## src/rtl/floor_request_scheduler.sv

```systemverilog
// Purpose: single-car scheduler; picks direction, times travel/door dwell, pulses clears for served floor requests.
// Latency: one floor per MOVE_CYCLES + 1 check cycle; door opens the cycle after a stop decision.
// Backpressure: none; clear pulses are fire-and-forget, held buttons are not retried. Option macro: SCHED_DOOR_REOPEN_EN.
module floor_request_scheduler #(
    parameter int BUTTONS_WIDTH = 8,
    parameter int MOVE_CYCLES   = 16,
    parameter int DOOR_CYCLES   = 32,
    localparam int FLOOR_W      = $clog2(BUTTONS_WIDTH)
) (
    input  logic                      clk,
    input  logic                      a_reset,
    input  logic [BUTTONS_WIDTH-1:0]  active_in_levels,
    input  logic [BUTTONS_WIDTH-2:0]  active_out_up_levels,
    input  logic [BUTTONS_WIDTH-1:1]  active_out_down_levels,
    output logic [BUTTONS_WIDTH-1:0]  inactivate_in_levels,
    output logic [BUTTONS_WIDTH-2:0]  inactivate_out_up_levels,
    output logic [BUTTONS_WIDTH-1:1]  inactivate_out_down_levels,
    output logic [FLOOR_W-1:0]        current_floor,
    output logic                      dir_up,
    output logic                      moving,
    output logic                      door_open
);

    localparam int TMR_MAX = (MOVE_CYCLES > DOOR_CYCLES) ? MOVE_CYCLES : DOOR_CYCLES;
    localparam int TMR_W   = $clog2(TMR_MAX);
    localparam logic [TMR_W-1:0]         MOVE_LAST = TMR_W'(MOVE_CYCLES - 1);
    localparam logic [TMR_W-1:0]         DOOR_LAST = TMR_W'(DOOR_CYCLES - 1);
    localparam logic [FLOOR_W-1:0]       TOP_FLOOR = FLOOR_W'(BUTTONS_WIDTH - 1);
    localparam logic [BUTTONS_WIDTH-1:0] ONE_B     = {{(BUTTONS_WIDTH-1){1'b0}}, 1'b1};

    typedef enum logic [1:0] {
        S_IDLE  = 2'd0,
        S_MOVE  = 2'd1,
        S_CHECK = 2'd2,
        S_DOOR  = 2'd3
    } state_e;

    state_e                     state_q, state_d;
    logic [TMR_W-1:0]           timer_q, timer_d;
    logic [FLOOR_W-1:0]         current_floor_q, current_floor_d;
    logic                       dir_up_q, dir_up_d;
    logic                       moving_q, moving_d;
    logic                       door_open_q, door_open_d;
    logic [BUTTONS_WIDTH-1:0]   inact_in_q, inact_in_d;
    logic [BUTTONS_WIDTH-2:0]   inact_up_q, inact_up_d;
    logic [BUTTONS_WIDTH-1:1]   inact_dn_q, inact_dn_d;

    logic [BUTTONS_WIDTH-1:0]   floor_oh, above_mask, below_mask, all_req;
    logic                       in_here, up_here, dn_here, any_here;
    logic                       req_above, req_below, req_fwd, req_back;
    logic                       fwd_here, opp_here, serve_opp, serve_dir;
    logic [BUTTONS_WIDTH-1:0]   srv_in;
    logic [BUTTONS_WIDTH-2:0]   srv_up;
    logic [BUTTONS_WIDTH-1:1]   srv_dn;
`ifdef SCHED_DOOR_REOPEN_EN
    logic                       reopen_in, reopen_fwd;
`endif

    // Request decode relative to the car position and committed direction.
    always_comb begin
        floor_oh   = ONE_B << current_floor_q;
        // Top floor: shifted one-hot is zero, so the above-mask collapses to zero.
        above_mask = ~((floor_oh << 1) - ONE_B);
        below_mask = floor_oh - ONE_B;
        all_req    = active_in_levels
                   | {1'b0, active_out_up_levels}
                   | {active_out_down_levels, 1'b0};

        in_here    = |(active_in_levels & floor_oh);
        up_here    = |(active_out_up_levels & floor_oh[BUTTONS_WIDTH-2:0]);
        dn_here    = |(active_out_down_levels & floor_oh[BUTTONS_WIDTH-1:1]);
        any_here   = in_here | up_here | dn_here;

        req_above  = |(all_req & above_mask);
        req_below  = |(all_req & below_mask);
        req_fwd    = dir_up_q ? req_above : req_below;
        req_back   = dir_up_q ? req_below : req_above;

        fwd_here   = dir_up_q ? up_here : dn_here;
        opp_here   = dir_up_q ? dn_here : up_here;
        // The opposite hall call is only taken when the car has nothing left ahead.
        serve_opp  = opp_here & ~req_fwd;

        serve_dir = dir_up_q;
        if (serve_opp) begin
            serve_dir = ~dir_up_q;
        end
        if (current_floor_q == '0) begin
            serve_dir = 1'b1;
        end
        if (current_floor_q == TOP_FLOOR) begin
            serve_dir = 1'b0;
        end

        srv_in = in_here ? floor_oh : '0;
        srv_up = ((dir_up_q & fwd_here) | (~dir_up_q & serve_opp)) ? floor_oh[BUTTONS_WIDTH-2:0] : '0;
        srv_dn = ((~dir_up_q & fwd_here) | (dir_up_q & serve_opp)) ? floor_oh[BUTTONS_WIDTH-1:1] : '0;

`ifdef SCHED_DOOR_REOPEN_EN
        // Skip bits pulsed last cycle: their latch has not cleared yet.
        reopen_in  = in_here & ~(|inact_in_q);
        reopen_fwd = fwd_here & ~(dir_up_q ? (|inact_up_q) : (|inact_dn_q));
`endif
    end

    // Next-state, timer, position, direction and clear-pulse generation.
    always_comb begin
        state_d         = state_q;
        timer_d         = timer_q;
        current_floor_d = current_floor_q;
        dir_up_d        = dir_up_q;
        inact_in_d      = '0;
        inact_up_d      = '0;
        inact_dn_d      = '0;

        case (state_q)
            S_IDLE: begin
                timer_d = '0;
                if (any_here) begin
                    state_d    = S_DOOR;
                    inact_in_d = srv_in;
                    inact_up_d = srv_up;
                    inact_dn_d = srv_dn;
                    dir_up_d   = serve_dir;
                end else if (req_fwd) begin
                    state_d = S_MOVE;
                end else if (req_back) begin
                    dir_up_d = ~dir_up_q;
                    state_d  = S_MOVE;
                end
            end
            S_MOVE: begin
                if (timer_q == MOVE_LAST) begin
                    timer_d         = '0;
                    current_floor_d = dir_up_q ? (current_floor_q + FLOOR_W'(1))
                                               : (current_floor_q - FLOOR_W'(1));
                    state_d         = S_CHECK;
                end else begin
                    timer_d = timer_q + TMR_W'(1);
                end
            end
            S_CHECK: begin
                timer_d = '0;
                if (in_here || fwd_here || !req_fwd) begin
                    if (any_here) begin
                        state_d    = S_DOOR;
                        inact_in_d = srv_in;
                        inact_up_d = srv_up;
                        inact_dn_d = srv_dn;
                        dir_up_d   = serve_dir;
                    end else begin
                        state_d = S_IDLE;
                    end
                end else begin
                    state_d = S_MOVE;
                end
            end
            S_DOOR: begin
`ifdef SCHED_DOOR_REOPEN_EN
                if (reopen_in || reopen_fwd) begin
                    timer_d    = '0;
                    inact_in_d = reopen_in ? floor_oh : '0;
                    if (dir_up_q) begin
                        inact_up_d = reopen_fwd ? floor_oh[BUTTONS_WIDTH-2:0] : '0;
                    end else begin
                        inact_dn_d = reopen_fwd ? floor_oh[BUTTONS_WIDTH-1:1] : '0;
                    end
                end else if (timer_q == DOOR_LAST) begin
                    timer_d = '0;
                    state_d = S_IDLE;
                end else begin
                    timer_d = timer_q + TMR_W'(1);
                end
`else
                if (timer_q == DOOR_LAST) begin
                    timer_d = '0;
                    state_d = S_IDLE;
                end else begin
                    timer_d = timer_q + TMR_W'(1);
                end
`endif
            end
            default: begin
                state_d = S_IDLE;
                timer_d = '0;
            end
        endcase

        moving_d    = (state_d == S_MOVE);
        door_open_d = (state_d == S_DOOR);
    end

    // State and registered outputs; reset returns the car to floor 0 heading up.
    always_ff @(posedge clk or posedge a_reset) begin
        if (a_reset) begin
            state_q         <= S_IDLE;
            timer_q         <= '0;
            current_floor_q <= '0;
            dir_up_q        <= 1'b1;
            moving_q        <= 1'b0;
            door_open_q     <= 1'b0;
            inact_in_q      <= '0;
            inact_up_q      <= '0;
            inact_dn_q      <= '0;
        end else begin
            state_q         <= state_d;
            timer_q         <= timer_d;
            current_floor_q <= current_floor_d;
            dir_up_q        <= dir_up_d;
            moving_q        <= moving_d;
            door_open_q     <= door_open_d;
            inact_in_q      <= inact_in_d;
            inact_up_q      <= inact_up_d;
            inact_dn_q      <= inact_dn_d;
        end
    end

    assign inactivate_in_levels       = inact_in_q;
    assign inactivate_out_up_levels   = inact_up_q;
    assign inactivate_out_down_levels = inact_dn_q;
    assign current_floor              = current_floor_q;
    assign dir_up                     = dir_up_q;
    assign moving                     = moving_q;
    assign door_open                  = door_open_q;

endmodule
```

## config.mk

```make
export PLATFORM = ihp-sg13g2
export DESIGN_NAME = floor_request_scheduler
export DESIGN_NICKNAME = d
export VERILOG_FILES = /design/src/rtl/floor_request_scheduler.sv
export SDC_FILE = /design/constraint.sdc
export NUM_CORES = 1
export LEC_CHECK = 0
export ABC_AREA = 1
export ABC_CLOCK_PERIOD_IN_PS = 4100
export BUFFER_PORTS_ARGS = -buffer_cell sg13g2_buf_2
export CORE_ASPECT_RATIO = 1.2
export CORE_MARGIN = 24
export CORE_UTILIZATION = 50
export CTS_BUF_LIST = sg13g2_buf_4
export DETAILED_ROUTE_END_ITERATION = 16
export PLACE_DENSITY = 0.75
export SLEW_MARGIN = 40
export SYNTH_ARGS = -nofsm -noshare
export SYNTH_HDL_FRONTEND = slang
export SYNTH_SLANG_ARGS = --single-unit
```

## constraint.sdc

```tcl
create_clock -name clk -period 4.1 [get_ports clk]
set_clock_uncertainty 0.15 [all_clocks]
set_input_delay 0.205 -clock clk [delete_from_list [all_inputs] [get_ports clk]]
set_output_delay 0.205 -clock clk [all_outputs]
set_load 0.01 [all_outputs]
```

## Yosys cells after proc, flatten, opt, wreduce, memory -nomap -nowiden

Index checks and enable logic that the tools add are counted.

| cells by class | value |
|---|---|
| add/subtract/negate cells | 5 |
| eq/ne operators | 12 |
| shift operators | 1 |
| muxes and demuxes | 37 |
| bitwise logic cells | 19 |
| reduce and logical (&&, ||, !) cells | 14 |

Operator list:

| operator | number |
|---|---|
| 2-to-1 mux 7 bit | 6 |
| case mux 7 bit (2 select lines) | 2 |
| AND 8 bit | 3 |
| 2-to-1 mux 8 bit | 3 |
| OR reduction 8 bit | 3 |
| case mux 8 bit (2 select lines) | 1 |
| subtractor 8 x 1 -> 8 bit (second input constant) | 2 |
| case mux 5 bit (3 select lines) | 1 |
| AND 7 bit | 2 |
| 2-to-1 mux 2 bit | 7 |
| OR reduction 7 bit | 2 |
| 2-to-1 mux 1 bit | 12 |
| 2-to-1 mux 5 bit | 2 |
| NOT 8 bit | 1 |
| bitwise OR 8 x 7 -> 8 bit | 1 |
| bitwise OR 8 bit | 1 |
| case mux 2 bit (4 select lines) | 1 |
| left shift 1 x 3 -> 8 bit (first input constant) | 1 |
| == test 2 bit (second input constant) | 3 |
| != test 3 bit (second input constant) | 2 |
| adder 5 x 1 -> 5 bit (second input constant) | 1 |
| AND 1 bit | 5 |
| == test 5 x 4 -> 1 bit (second input constant) | 1 |
| == test 5 bit (second input constant) | 1 |
| other kinds (17) | 24 |

| word-level totals | value |
|---|---|
| bits in registers | 35 |
| bits of input ports | 24 |
| output and inout port bits | 28 |

## Longest topological paths before layout

Gate-level depths: netlist (run 1).

| logic depth | value |
|---|---|
| word-level depth | 14 |
| mapped depth | 17 |

## Least setup slack after synthesis (run 1)

OpenSTA, ideal clock, no wires.

| timing | value |
|---|---|
| path type | register to register |
| from | register current_floor_q[1] (netlist: current_floor[1]) |
| to | register dir_up_q (netlist: dir_up) |
| library setup time | 0.117 ns |
| arrival time | 1.170 ns |
| data required time | 3.833 ns |
| path slack | 2.664 ns |
| stages on the path, launching flop included | 16 |
| path buffers | 2 |
| cell sequence | dfrbpq_1 > buf_16 > inv_8 > nand3_1 > buf_8 > nor2_2 > nor2_1 > nand2_1 > nor2_2 > nand3_1 > nor2_1 > nor2b_2 > inv_1 > nand2_1 > nand2_1 > nand2_1 |

| on the way | value |
|---|---|
| longest elaborated chain between the ends | 14 |

RTL lines:

| what | line | text |
|---|---|---|
| start: declaration | 40 | `logic [FLOOR_W-1:0] current_floor_q, current_floor_d;` |
| start signal: assignment | 208 | `current_floor_q <= current_floor_d;` |
| left shift 1 x 3 -> 8 bit | 61 | `floor_oh = ONE_B << current_floor_q;` |
| subtractor 8 x 1 -> 8 bit | 63 | `above_mask = ~((floor_oh << 1) - ONE_B);` |
| NOT 8 bit | 63 |  |
| AND 8 bit | 74 | `req_above = \|(all_req & above_mask);` |
| OR reduction 8 bit | 74 |  |
| 2-to-1 mux 1 bit | 76 | `req_fwd = dir_up_q ? req_above : req_below;` |
| NOT 1 bit | 82 | `serve_opp = opp_here & ~req_fwd;` |
| AND 1 bit | 82 |  |
| 2-to-1 mux 1 bit | 85 | `if (serve_opp) begin` |
| 2-to-1 mux 1 bit | 88 | `if (current_floor_q == '0) begin` |
| 2-to-1 mux 1 bit | 91 | `if (current_floor_q == TOP_FLOOR) begin` |
| 2-to-1 mux 1 bit | 145 | `if (any_here) begin` |
| 2-to-1 mux 1 bit | 144 | `if (in_here \|\| fwd_here \|\| !req_fwd) begin` |
| case mux 1 bit (2 select lines) | 116 | `case (state_q)` |
| end signal: assignment | 209 | `dir_up_q <= dir_up_d;` |
| end: declaration | 41 | `logic dir_up_q, dir_up_d;` |

Parallel ways exist; a longest one is shown, timed or not. The select of a mux whose other input is x is not followed.
A chain may end at the register's enable or synchronous reset.

## Final worst setup path (run 1)

| timing | value |
|---|---|
| from | register current_floor_q[1] (netlist: current_floor[1]) |
| to | register door_open_q (netlist: door_open) |

| on the way | value |
|---|---|
| longest elaborated chain between the ends | 11 |

RTL lines:

| what | line | text |
|---|---|---|
| left shift 1 x 3 -> 8 bit * | 61 |  |
| subtractor 8 x 1 -> 8 bit | 63 |  |
| NOT 8 bit | 63 |  |
| AND 8 bit | 74 |  |
| OR reduction 8 bit | 74 |  |
| 2-to-1 mux 1 bit (on tied branches) | 77, 76 |  |
| 2-to-1 mux 2 bit / zero test 1 bit (equally long branches) | 127, 144 |  |
| 2-to-1 mux 2 bit / logical OR 1 bit (equally long branches) | 125, 144 |  |
| 2-to-1 mux 2 bit (on tied branches) | 119, 144 |  |
| case mux 2 bit (4 select lines) * | 116 |  |
| named net state_d[1] | 38 | `state_e state_q, state_d;` |
| == test 2 bit * | 190 | `door_open_d = (state_d == S_DOOR);` |
| named net door_open_d | 43 | `logic door_open_q, door_open_d;` |
| end signal: assignment | 211 | `door_open_q <= door_open_d;` |
| end: declaration | 43 |  |

The timed path passes the listed nets; every way through them passes the cells marked *.

==> impl_metrics.prom, run 1 <==
# TYPE chip_impl_metric gauge
chip_impl_info{name="outcome",value="completed"} 1
chip_impl_info{name="clock_tree_from_tritoncts",value="built"} 1
chip_impl_metric{name="chipWidth",unit="um"} 126.9
chip_impl_metric{name="slew_viol_final",unit=""} 0
chip_impl_metric{name="cts.path.max_buffers",unit=""} 2
chip_impl_metric{name="synth.net_count",unit=""} 294
chip_impl_metric{name="area_taken_by_multi_input_logic_gates",unit="um^2"} 1724
chip_impl_metric{name="dr_total_vias",unit=""} 1817
chip_impl_metric{name="numPortBuffers",unit=""} 51
chip_impl_metric{name="finalWorstSetupSlack",unit="ps"} 2280
chip_impl_metric{name="globalplace.congestion",unit=""} 0.5119
chip_impl_metric{name="max_fanout_violation_count",unit=""} 0
chip_impl_metric{name="worstPathArrival",unit="ps"} 1770
chip_impl_metric{name="drt_pass1_iterations",unit=""} 4
chip_impl_metric{name="power-per-cell-area",unit="nW/um^2"} 209.6
chip_impl_metric{name="final_cell_area",unit="um^2"} 4297
chip_impl_metric{name="wl_metal4",unit="um"} 279
chip_impl_info{name="hold_class",value="in -> reg"} 1
chip_impl_metric{name="taps",unit=""} 0
chip_impl_info{name="critPathSlowestCell",value="nand3_1"} 1
chip_impl_metric{name="cts_buffers",unit=""} 9
chip_impl_metric{name="switching_share",unit=""} 0.2394
chip_impl_metric{name="cap_violations",unit=""} 0
chip_impl_info{name="synthMostInstantiatedCell",value="nand2_1"} 1
chip_impl_metric{name="clock_pin_slew_on_the_worst_setup_and_hold_paths",unit="ps"} 50
chip_impl_metric{name="metal3WireLength",unit="mm"} 3.027
chip_impl_info{name="cp_cell_sequence",value="buf_1 -> inv_8 -> nand3_1 -> nand2_2 -> nand2_2 -> a21oi_2 -> nand2_2 -> nand2_2 -> nand2_2 -> nand2_2 -> nand3_1 -> nand3_1 -> inv_1 -> nor2_1"} 1
chip_impl_metric{name="final-setup-viol-count",unit=""} 0
chip_impl_info{name="synth_top_cells_by_count",value="nand2_1, nor2_1, dfrbpq_1"} 1
chip_impl_info{name="critPathLaunchType",value="register"} 1
chip_impl_metric{name="p_clk_frac",unit=""} 0.183
chip_impl_metric{name="die_height",unit="um"} 142.7
chip_impl_metric{name="total_leakage_power",unit="nW"} 192.1
chip_impl_metric{name="hold_buffers",unit=""} 0
chip_impl_metric{name="count_of_unique_library_cells_instantiated_by_yosys",unit=""} 23
chip_impl_metric{name="required_time_of_the_critical_path",unit="ps"} 4050
chip_impl_metric{name="maximum_number_of_pins_on_one_net_before_global_route_repair",unit=""} 9
chip_impl_metric{name="place_ws",unit="ps"} 2292
chip_impl_metric{name="final_antenna_net_count",unit=""} 0
chip_impl_metric{name="fin_crit_sh",unit=""} 0.4438
chip_impl_metric{name="grt.total_usage",unit=""} 0.05866
chip_impl_metric{name="filler_cell_count",unit=""} 424
chip_impl_metric{name="design.die.area",unit="um^2"} 18110
chip_impl_metric{name="drt-initial-drc-count",unit=""} 194
chip_impl_metric{name="synth.yosys.seq_area_share",unit=""} 0.4590
chip_impl_metric{name="peakVddDrop",unit="V"} 0.002132
chip_impl_metric{name="finish.net_count",unit=""} 360
chip_impl_metric{name="drt-total-wl",unit="mm"} 7.362
chip_impl_metric{name="syn_avg_cell_area",unit="um^2"} 13.84
chip_impl_metric{name="core_area",unit="um^2"} 7141
chip_impl_metric{name="worstMarginPinSlew",unit="ps"} 521.7
chip_impl_metric{name="clk-insertion-delay-late",unit="ps"} 220
chip_impl_metric{name="initial_utilization",unit=""} 0.5231
chip_impl_metric{name="n_antenna_cell",unit=""} 0
chip_impl_metric{name="detailed_place.area",unit="um^2"} 4139
chip_impl_metric{name="synth_seq_cells",unit=""} 35
chip_impl_metric{name="cts.htree.levels",unit=""} 3
chip_impl_metric{name="post_cts.resized_instances",unit=""} 0
chip_impl_metric{name="grt_pass1_vias",unit=""} 1792
chip_impl_metric{name="route.detailed.drc",unit=""} 0
chip_impl_metric{name="timing.final.crit_period",unit="ps"} 1820
chip_impl_metric{name="wl_per_cell",unit="um"} 21.72
chip_impl_metric{name="p_int",unit="mW"} 0.6849
chip_impl_metric{name="post-dp-hpwl",unit="mm"} 6.105
chip_impl_metric{name="slew_headroom",unit=""} 0.7920
chip_impl_metric{name="post_cts.repair.setup_buffers",unit=""} 0
chip_impl_info{name="worstSetupEndpointType",value="register"} 1
chip_impl_metric{name="final_hold_viol_count",unit=""} 0
chip_impl_metric{name="seqPwrFrac",unit=""} 0.609
chip_impl_metric{name="route.layer.metal2.wl",unit="mm"} 4.056
chip_impl_metric{name="combPwrFrac",unit=""} 0.208
chip_impl_metric{name="cts_num_sinks",unit=""} 35
chip_impl_metric{name="synth_cells",unit=""} 270
chip_impl_metric{name="wire_length_of_the_first_global_routing_pass",unit="mm"} 11.52
chip_impl_metric{name="switching_power",unit="mW"} 0.2156
chip_impl_metric{name="cpPeakStageDelay",unit="ps"} 290
chip_impl_metric{name="critical_path.max_fanout",unit=""} 7
chip_impl_metric{name="synth_largest_type_area_fraction",unit=""} 0.4590
chip_impl_metric{name="timing.critical_path.buf_inv",unit=""} 3
chip_impl_metric{name="timing.fmax",unit="GHz"} 0.5495
chip_impl_metric{name="total_negative_slack_for_setup_checks",unit="ps"} 0
chip_impl_info{name="grt_setup_unrepaired",value="no"} 1
chip_impl_metric{name="syn-cell-area",unit="um^2"} 3736
chip_impl_metric{name="layout.area.seq",unit="um^2"} 1715
chip_impl_info{name="synth.top_cells.by_area",value="dfrbpq_1, nand2_1, nor2_1"} 1
chip_impl_metric{name="yosys_warnings",unit=""} 1
chip_impl_metric{name="grt-ovfl-total",unit=""} 0
chip_impl_info{name="critical_path.top_delay_family",value="simple AND/OR/NAND/NOR gates"} 1
chip_impl_metric{name="std_cell_rows",unit=""} 24
chip_impl_metric{name="antenna_found_initial",unit=""} 0
chip_impl_metric{name="post_route_cells_drive_above_1_share",unit=""} 0.2684
chip_impl_metric{name="syn2layout_area_growth",unit="%"} 15.01
chip_impl_info{name="synth_flop_cell",value="dfrbpq_1"} 1
chip_impl_info{name="clock-root-buffer",value="buf_4"} 1
chip_impl_metric{name="via_per_inst",unit=""} 5.360
chip_impl_info{name="critical-path-top-cell-by-count",value="nand2_2"} 1
chip_impl_metric{name="top_level_ports",unit=""} 52
chip_impl_info{name="yosysTopAreaCell",value="dfrbpq_1"} 1
chip_impl_info{name="worst-setup-path-type",value="reg -> reg"} 1
[per-stage QoR]
step	hold WS, ps	std cells	utilization	total power, mW
floorplan	95.60	270	-	0.6870
global placement	112.1	325	0.5795	0.7406
detailed placement	119.5	325	0.5795	0.7436
CTS	8.658	339	0.6016	0.9096
global route	12.74	339	0.6016	0.9519
finish	23.11	339	0.6016	0.9008
[final timing paths]
kind / from / endpoint / slack, ps / cells after the start
min reg2reg: timer_q[0] / timer_q[0] / 140 / 1
max reg2reg: current_floor[1] / door_open / 2280 / 14
max: current_floor[1] / door_open / 2280 / 14
max in group asynchronous: a_reset / inactivate_out_down_levels[6] / 2890 / 5
min in group asynchronous: a_reset / timer_q[3] / 190 / 2
min: active_in_levels[3] / inactivate_in_levels[3] / 20 / 3
[cell type report]
class,instances,share of cell area
clock inverter,5,0.006334
timing repair buffer,62,0.1263
inverter,25,0.03674
sequential,35,0.3991
multi-input combinational,203,0.4012
clock buffer,9,0.03041
[kinds of logic after synthesis]
group,share of synthesized area
XOR/XNOR,0.01166
flip-flops,0.4590
AO/OA/AOI/OAI,0.03594
buffers and inverters,0.07965
AND/OR/NAND/NOR,0.4138
[tightest hold or removal path: stages]
cell	delay (ps)
buf_2	60
inv_1	60
nor2_1	40
[per-layer routing]
metal	GRT usage	up-vias	share of wire
Metal5	0	-	0
Metal4	0	0	0.038
Metal3	0.08411	41	0.41
Metal2	0.1599	772	0.55
Metal1	-	1004	-
[state kept, by name, indices dropped and copies added, names as in the netlist]
signal / flops
inactivate_out_down_levels: 7
inactivate_in_levels: 8
door_open: 1
dir_up: 1
current_floor: 3
inactivate_out_up_levels: 7
state_q: 2
moving: 1
timer_q: 5
[placed cells by master (no fill, tap or decap), types with 2 or more instances in the layout]
master / instances
o21ai_1: 4
dfrbpq_1: 35
inv_1: 26
nor3_1: 18
a21oi_2: 3
xnor2_1: 3
buf_2: 51
inv_2: 2
nor2_2: 10
buf_4: 9
nand3_1: 20
buf_1: 11
nor2b_1: 13
nand2_2: 13
a21oi_1: 6
and2_1: 2
nor2_1: 45
nand2_1: 64
[power groups by stage]
stage	Sequential, mW	Clock, mW	Combinational [mW]
2_1_floorplan	0.551	0	0.136
3_3_place_gp	0.553	0	0.188
3_5_place_dp	0.554	0	0.189
4_1_cts	0.549	0.171	0.190
5_1_grt	0.552	0.185	0.215
6_report	0.549	0.165	0.187
Note: power is estimated with default switching activity, not from simulation.
==> inputs of run 2 (changes only) <==
--- a/config.mk
+++ b/config.mk
@@ -6,7 +6,7 @@
 export NUM_CORES = 1
 export LEC_CHECK = 0
 export ABC_AREA = 1
-export ABC_CLOCK_PERIOD_IN_PS = 4100
+export ABC_CLOCK_PERIOD_IN_PS = 1700
 export BUFFER_PORTS_ARGS = -buffer_cell sg13g2_buf_2
 export CORE_ASPECT_RATIO = 1.2
 export CORE_MARGIN = 24
==> constraint.sdc (replaced) <==
create_clock -name clk -period 1.7 [get_ports clk]
set_clock_uncertainty 0.15 [all_clocks]
set_input_delay 0.085 -clock clk [delete_from_list [all_inputs] [get_ports clk]]
set_output_delay 0.085 -clock clk [all_outputs]
set_load 0.01 [all_outputs]
==> impl_metrics.prom, run 2 (synthesis gave the netlist of run 1 again) <==
# TYPE chip_impl_metric gauge
chip_impl_info{name="outcome",value="completed"} 1
chip_impl_metric{name="cts_num_sinks",unit=""} 35
chip_impl_metric{name="grt_pass1_vias",unit=""} 1913
chip_impl_metric{name="switching_power",unit="mW"} 0.5346
chip_impl_metric{name="wl_metal4",unit="um"} 216
chip_impl_metric{name="switching_share",unit=""} 0.2425
chip_impl_metric{name="final_hold_viol_count",unit=""} 0
chip_impl_metric{name="wire_length_of_the_first_global_routing_pass",unit="mm"} 11.86
chip_impl_metric{name="layout.core_utilization",unit=""} 0.6364
chip_impl_metric{name="detailed_place.area",unit="um^2"} 4191
chip_impl_metric{name="cap_violations",unit=""} 0
chip_impl_info{name="critical_path.reg2reg.endpoint",value="door_open"} 1
chip_impl_metric{name="metal3WireLength",unit="mm"} 3.160
chip_impl_metric{name="core_area",unit="um^2"} 7141
chip_impl_info{name="hold_class",value="in -> async"} 1
chip_impl_metric{name="wl_per_cell",unit="um"} 21.32
chip_impl_metric{name="final_antenna_net_count",unit=""} 0
chip_impl_metric{name="via_per_inst",unit=""} 5.352
chip_impl_info{name="critPathLaunchType",value="register"} 1
chip_impl_metric{name="timing.final.crit_period",unit="ps"} 1591
chip_impl_info{name="clock-root-buffer",value="buf_4"} 1
chip_impl_metric{name="n_antenna_cell",unit=""} 0
chip_impl_metric{name="reg2reg_slack",unit="ps"} 110
chip_impl_metric{name="design.die.area",unit="um^2"} 18110
chip_impl_metric{name="std_cell_rows",unit=""} 24
chip_impl_metric{name="cpPeakStageDelay",unit="ps"} 250
chip_impl_metric{name="total_leakage_power",unit="nW"} 186.8
chip_impl_metric{name="clk-insertion-delay-late",unit="ps"} 220
chip_impl_metric{name="die_height",unit="um"} 142.7
chip_impl_metric{name="drt-initial-drc-count",unit=""} 148
chip_impl_metric{name="largest_register_ffs",unit=""} 8
chip_impl_metric{name="cts.path.max_buffers",unit=""} 2
chip_impl_metric{name="maximum_number_of_pins_on_one_net_before_global_route_repair",unit=""} 9
chip_impl_metric{name="filler_cell_count",unit=""} 396
chip_impl_metric{name="top_level_ports",unit=""} 52
chip_impl_metric{name="grt-ovfl-total",unit=""} 0
chip_impl_metric{name="chipWidth",unit="um"} 126.9
chip_impl_metric{name="finalWorstSetupSlack",unit="ps"} 109.4
chip_impl_metric{name="cts_buffers",unit=""} 9
chip_impl_metric{name="worstMarginPinSlew",unit="ps"} 268.9
chip_impl_metric{name="slew_headroom",unit=""} 0.8928
chip_impl_metric{name="fin_crit_sh",unit=""} 0.9357
chip_impl_metric{name="combPwrFrac",unit=""} 0.214
chip_impl_metric{name="max_fanout_violation_count",unit=""} 0
chip_impl_metric{name="p_int",unit="mW"} 1.669
chip_impl_metric{name="cts.htree.levels",unit=""} 3
chip_impl_metric{name="fin_worst_hold_slack",unit="ps"} 57.16
chip_impl_metric{name="critical_path.max_fanout",unit=""} 6
chip_impl_metric{name="route.layer.metal2.wl",unit="mm"} 4.254
chip_impl_metric{name="timing.fmax",unit="GHz"} 0.6287
chip_impl_metric{name="post_route_cells_drive_above_1_share",unit=""} 0.2737
chip_impl_info{name="layout_common_cells",value="nand2_1, buf_2, nor2_1"} 1
chip_impl_metric{name="drt_pass1_iterations",unit=""} 4
chip_impl_metric{name="numPortBuffers",unit=""} 51
chip_impl_info{name="layout_commonest_cell",value="nand2_1"} 1
chip_impl_metric{name="power-per-cell-area",unit="nW/um^2"} 485.0
chip_impl_metric{name="r2r.worst_path.cells",unit=""} 14
chip_impl_metric{name="place_ws",unit="ps"} 24.06
chip_impl_info{name="worst-setup-path-type",value="reg -> reg"} 1
chip_impl_info{name="grt_setup_unrepaired",value="no"} 1
chip_impl_metric{name="initial_utilization",unit=""} 0.5231
chip_impl_info{name="r2r-start",value="current_floor[1]"} 1
chip_impl_metric{name="p_clk_frac",unit=""} 0.180
chip_impl_info{name="critPathSlowestCell",value="dfrbpq_2"} 1
chip_impl_metric{name="final_cell_area",unit="um^2"} 4545
chip_impl_metric{name="dr_total_vias",unit=""} 1916
chip_impl_info{name="clock_tree_from_tritoncts",value="built"} 1
chip_impl_metric{name="clock_pin_slew_on_the_worst_setup_and_hold_paths",unit="ps"} 40
chip_impl_metric{name="peakVddDrop",unit="V"} 0.004101
chip_impl_metric{name="total_negative_slack_for_setup_checks",unit="ps"} 0
chip_impl_metric{name="seqPwrFrac",unit=""} 0.606
chip_impl_metric{name="final-setup-viol-count",unit=""} 0
chip_impl_metric{name="required_time_of_the_critical_path",unit="ps"} 1660
chip_impl_metric{name="finish.net_count",unit=""} 379
chip_impl_info{name="highest_layer",value="Metal4"} 1
chip_impl_metric{name="grt.total_usage",unit=""} 0.06053
chip_impl_metric{name="drt-total-wl",unit="mm"} 7.631
chip_impl_metric{name="slew_viol_final",unit=""} 0
chip_impl_metric{name="syn2layout_area_growth",unit="%"} 21.66
chip_impl_metric{name="route.detailed.drc",unit=""} 0
chip_impl_metric{name="taps",unit=""} 0
chip_impl_metric{name="antenna_found_initial",unit=""} 0
chip_impl_info{name="worstSetupEndpointType",value="register"} 1
chip_impl_metric{name="globalplace.congestion",unit=""} 0.5053
chip_impl_info{name="cp_cell_sequence",value="inv_8 -> nand3_1 -> buf_1 -> nor2_2 -> nor2_1 -> nand2_1 -> nor2_2 -> nand2_1 -> nor2_1 -> nand3_1 -> nand2_1 -> nand3_1 -> nor2_2 -> nor2_1"} 1
chip_impl_metric{name="post-dp-hpwl",unit="mm"} 6.234
chip_impl_metric{name="worstPathArrival",unit="ps"} 1550
run 2: cell type report:
type / count / area, um^2 / area share
timing repair buffer: 81 / 783.8 / 0.1725
inverter: 25 / 157.9 / 0.03473
multi-input combinational: 203 / 1727 / 0.3800
clock inverter: 5 / 27.22 / 0.005988
sequential: 35 / 1718 / 0.3780
clock buffer: 9 / 130.6 / 0.02874
run 2: layer usage:
metal / vias to the layer above / GRT usage
Metal1: 1042 / -
Metal2: 837 / 0.1599
Metal3: 37 / 0.09067
Metal4: 0 / 0
Metal5: - / 0
run 2: worst max path at each step:
stage | start | endpoint | slack [ps] | depth (start not counted)
global route | current_floor[0] | door_open | 2 | 12
CTS | current_floor[0] | door_open | 8 | 11
detailed placement | current_floor[0] | door_open | 20 | 11
floorplan | current_floor[1] | dir_up | 260 | 15
finish | current_floor[1] | door_open | 110 | 14
global placement | current_floor[0] | door_open | 60 | 11
run 2: metrics by stage:
stage	total power, mW	cells
2_1_floorplan	1.657	270
4_1_cts	2.206	356
6_report	2.204	358
3_5_place_dp	1.800	332
5_1_grt	2.321	358
3_3_place_gp	1.784	332
run 2: timing repair:
item | CTS | global route
gates resized for setup | 0 | 7
setup buffers | 0 | 2
setup endpoints to repair | 0 | 8
hold buffers | 10 | 0
hold endpoints to repair | 10 | 0
run 2: worst max-delay path, delay by kind of cell, from the launching register on:
kind	cells	cell delay, ps
buf+inv	2	150
simple gates	12	920
flops	1	250
run 2: power by group through the flow:
stage | clock (mW) | sequential [mW] | combinational, mW
detailed placement | 0 | 1.35 | 0.452
finish | 0.397 | 1.34 | 0.471
global placement | 0 | 1.34 | 0.442
CTS | 0.404 | 1.34 | 0.467
floorplan | 0 | 1.33 | 0.329
global route | 0.450 | 1.34 | 0.527
==> inputs of run 3 (changes only) <==
--- a/config.mk
+++ b/config.mk
@@ -13,7 +13,8 @@
 export CORE_UTILIZATION = 50
 export CTS_BUF_LIST = sg13g2_buf_4
 export DETAILED_ROUTE_END_ITERATION = 16
-export PLACE_DENSITY = 0.75
+export PLACE_DENSITY = 0.76
+export REMOVE_ABC_BUFFERS = 1
 export SLEW_MARGIN = 40
 export SYNTH_ARGS = -nofsm -noshare
 export SYNTH_HDL_FRONTEND = slang
==> impl_metrics.prom, run 3 (synthesis gave the netlist of run 1 again) <==
# TYPE chip_impl_metric gauge
chip_impl_info{name="outcome",value="completed"} 1
chip_impl_metric{name="critical_path.max_fanout",unit=""} 6
chip_impl_metric{name="wl_per_cell",unit="um"} 21.65
chip_impl_metric{name="post_route_cells_drive_above_1_share",unit=""} 0.2849
chip_impl_metric{name="area_taken_by_multi_input_logic_gates",unit="um^2"} 1745
chip_impl_metric{name="place_ws",unit="ps"} -3.308
chip_impl_metric{name="slew_viol_final",unit=""} 0
chip_impl_metric{name="syn2layout_area_growth",unit="%"} 24.09
chip_impl_metric{name="design.die.area",unit="um^2"} 18110
chip_impl_metric{name="post-dp-hpwl",unit="mm"} 6.379
chip_impl_metric{name="die_height",unit="um"} 142.7
chip_impl_metric{name="clock_pin_slew_on_the_worst_setup_and_hold_paths",unit="ps"} 40
chip_impl_metric{name="cts_num_sinks",unit=""} 35
chip_impl_metric{name="timing.final.crit_period",unit="ps"} 1602
chip_impl_info{name="clock-root-buffer",value="buf_4"} 1
chip_impl_metric{name="clk-insertion-delay-late",unit="ps"} 220
chip_impl_metric{name="total_leakage_power",unit="nW"} 178.1
chip_impl_metric{name="n_antenna_cell",unit=""} 0
chip_impl_metric{name="grt.total_usage",unit=""} 0.06224
chip_impl_metric{name="final-setup-viol-count",unit=""} 0
chip_impl_metric{name="peakVddDrop",unit="V"} 0.002976
chip_impl_metric{name="via_per_inst",unit=""} 5.260
chip_impl_metric{name="power-per-cell-area",unit="nW/um^2"} 475.6
chip_impl_info{name="critPathLaunchType",value="register"} 1
chip_impl_metric{name="maximum_number_of_pins_on_one_net_before_global_route_repair",unit=""} 9
chip_impl_metric{name="final_antenna_net_count",unit=""} 0
chip_impl_metric{name="drt_pass1_iterations",unit=""} 4
chip_impl_metric{name="layout.area.seq",unit="um^2"} 1720
chip_impl_metric{name="dr_total_vias",unit=""} 1920
chip_impl_metric{name="taps",unit=""} 0
chip_impl_metric{name="cts.path.max_buffers",unit=""} 2
chip_impl_metric{name="fin_crit_sh",unit=""} 0.9426
chip_impl_metric{name="grt-ovfl-total",unit=""} 0
chip_impl_metric{name="worstMarginPinSlew",unit="ps"} 232.6
chip_impl_metric{name="drt-total-wl",unit="mm"} 7.902
chip_impl_metric{name="total_negative_slack_for_setup_checks",unit="ps"} 0
chip_impl_info{name="worst-setup-path-type",value="reg -> reg"} 1
chip_impl_info{name="hold_class",value="in -> async"} 1
chip_impl_metric{name="max_fanout_violation_count",unit=""} 0
chip_impl_metric{name="cts.htree.levels",unit=""} 3
chip_impl_metric{name="antenna_found_initial",unit=""} 0
chip_impl_info{name="layout_commonest_cell",value="nand2_1"} 1
chip_impl_metric{name="core_area",unit="um^2"} 7141
chip_impl_metric{name="required_time_of_the_critical_path",unit="ps"} 1650
chip_impl_metric{name="std_cell_rows",unit=""} 24
chip_impl_metric{name="finalWorstSetupSlack",unit="ps"} 97.56
chip_impl_metric{name="final_hold_viol_count",unit=""} 0
chip_impl_info{name="layout_common_cells",value="nand2_1, buf_2, nor2_1"} 1
chip_impl_metric{name="route.detailed.drc",unit=""} 0
chip_impl_metric{name="timing.fmax",unit="GHz"} 0.6240
chip_impl_info{name="clock_tree_from_tritoncts",value="built"} 1
chip_impl_metric{name="numPortBuffers",unit=""} 51
chip_impl_metric{name="top_level_ports",unit=""} 52
chip_impl_metric{name="slew_headroom",unit=""} 0.9072
chip_impl_info{name="worstSetupEndpointType",value="register"} 1
chip_impl_metric{name="grt_pass1_vias",unit=""} 1938
chip_impl_metric{name="finish.net_count",unit=""} 386
chip_impl_metric{name="filler_cell_count",unit=""} 411
chip_impl_metric{name="initial_utilization",unit=""} 0.5231
chip_impl_metric{name="chipWidth",unit="um"} 126.9
chip_impl_metric{name="worstPathArrival",unit="ps"} 1560
chip_impl_metric{name="globalplace.congestion",unit=""} 0.5120
chip_impl_metric{name="wire_length_of_the_first_global_routing_pass",unit="mm"} 12.16
chip_impl_metric{name="cap_violations",unit=""} 0
chip_impl_metric{name="cts_buffers",unit=""} 9
chip_impl_metric{name="drt-initial-drc-count",unit=""} 99
chip_impl_metric{name="largest_register_ffs",unit=""} 8
## run 3: cell types whose count changed in the layout (fill, tap and decap cells not counted)
cell / change
buf_1: +7
buf_2: -2
buf_4: +1
buf_8: +1
dfrbpq_1: -1
dfrbpq_2: +1
nand2_1: -2
nand2_2: +2
nor2_1: -3
nor2_2: +3
## run 3: critical path, stage by stage, from the launching register on
cell and delay, ps:
dfrbpq_2 250, buf_8 110, nand3_1 90, nor2b_1 60, nor2_1 90, nand2_2 70, nor2_2 90, nand3_1 190
nor2_1 100, nor2b_2 120, inv_1 40, nand2_1 40, nand2_1 40, nand2_1 40
## run 3: metrics by stage
| stage | power (mW) | util | hold slack (ps) | cells | area [um^2] |
|---|---|---|---|---|---|
| 2_1_floorplan | 1.640 | - | 33.40 | 263 | 3596 |
| 3_3_place_gp | 1.785 | 0.5902 | 106.4 | 334 | 4215 |
| 5_1_grt | 2.325 | 0.6491 | 61.36 | 365 | 4636 |
| 3_5_place_dp | 1.800 | 0.5902 | 109.1 | 334 | 4215 |
| 4_1_cts | 2.201 | 0.6354 | 53.18 | 358 | 4538 |
| 6_report | 2.205 | 0.6491 | 61.54 | 365 | 4636 |
## run 3: repair_timing
item	4_1_cts	5_1_grt
pin swaps	0	6
hold endpoints to repair	10	0
gates resized for setup	1	11
setup endpoints to repair	1	11
setup buffers	0	7
hold buffers	10	0
## run 3: layout make-up
type,instances,area share
Clock buffer,9,0.02818
Clock inverter,5,0.005871
Inverter,25,0.03405
Multi-Input combinational cell,203,0.3765
Sequential cell,35,0.3710
Timing Repair Buffer,88,0.1843
## run 3: routing by layer
| layer | global-route usage | routed length, um | up-vias |
|---|---|---|---|
| Metal1 | - | - | 1059 |
| Metal2 | 0.1625 | 4310 | 815 |
| Metal3 | 0.09465 | 3381 | 46 |
| Metal4 | 0 | 210 | 0 |
| Metal5 | 0 | 0 | - |
## run 3: power breakdown
part	switching [mW]	internal [mW]
Combinational	0.283	0.198
Sequential	0.0613	1.27
Clock	0.185	0.202
## run 3: path summary, 6_finish.rpt
| check | startpoint | endpoint | slack (ps) | depth (start not counted) |
|---|---|---|---|---|
| setup / recovery | current_floor[1] | dir_up | 100 | 13 |
| hold / removal | a_reset | inactivate_in_levels[7] | 60 | 2 |
| setup reg to reg | current_floor[1] | dir_up | 100 | 13 |
| hold reg to reg | timer_q[0] | timer_q[0] | 120 | 1 |
| max in group asynchronous | a_reset | inactivate_out_up_levels[5] | 900 | 4 |
| min in group clk | timer_q[0] | timer_q[0] | 120 | 1 |
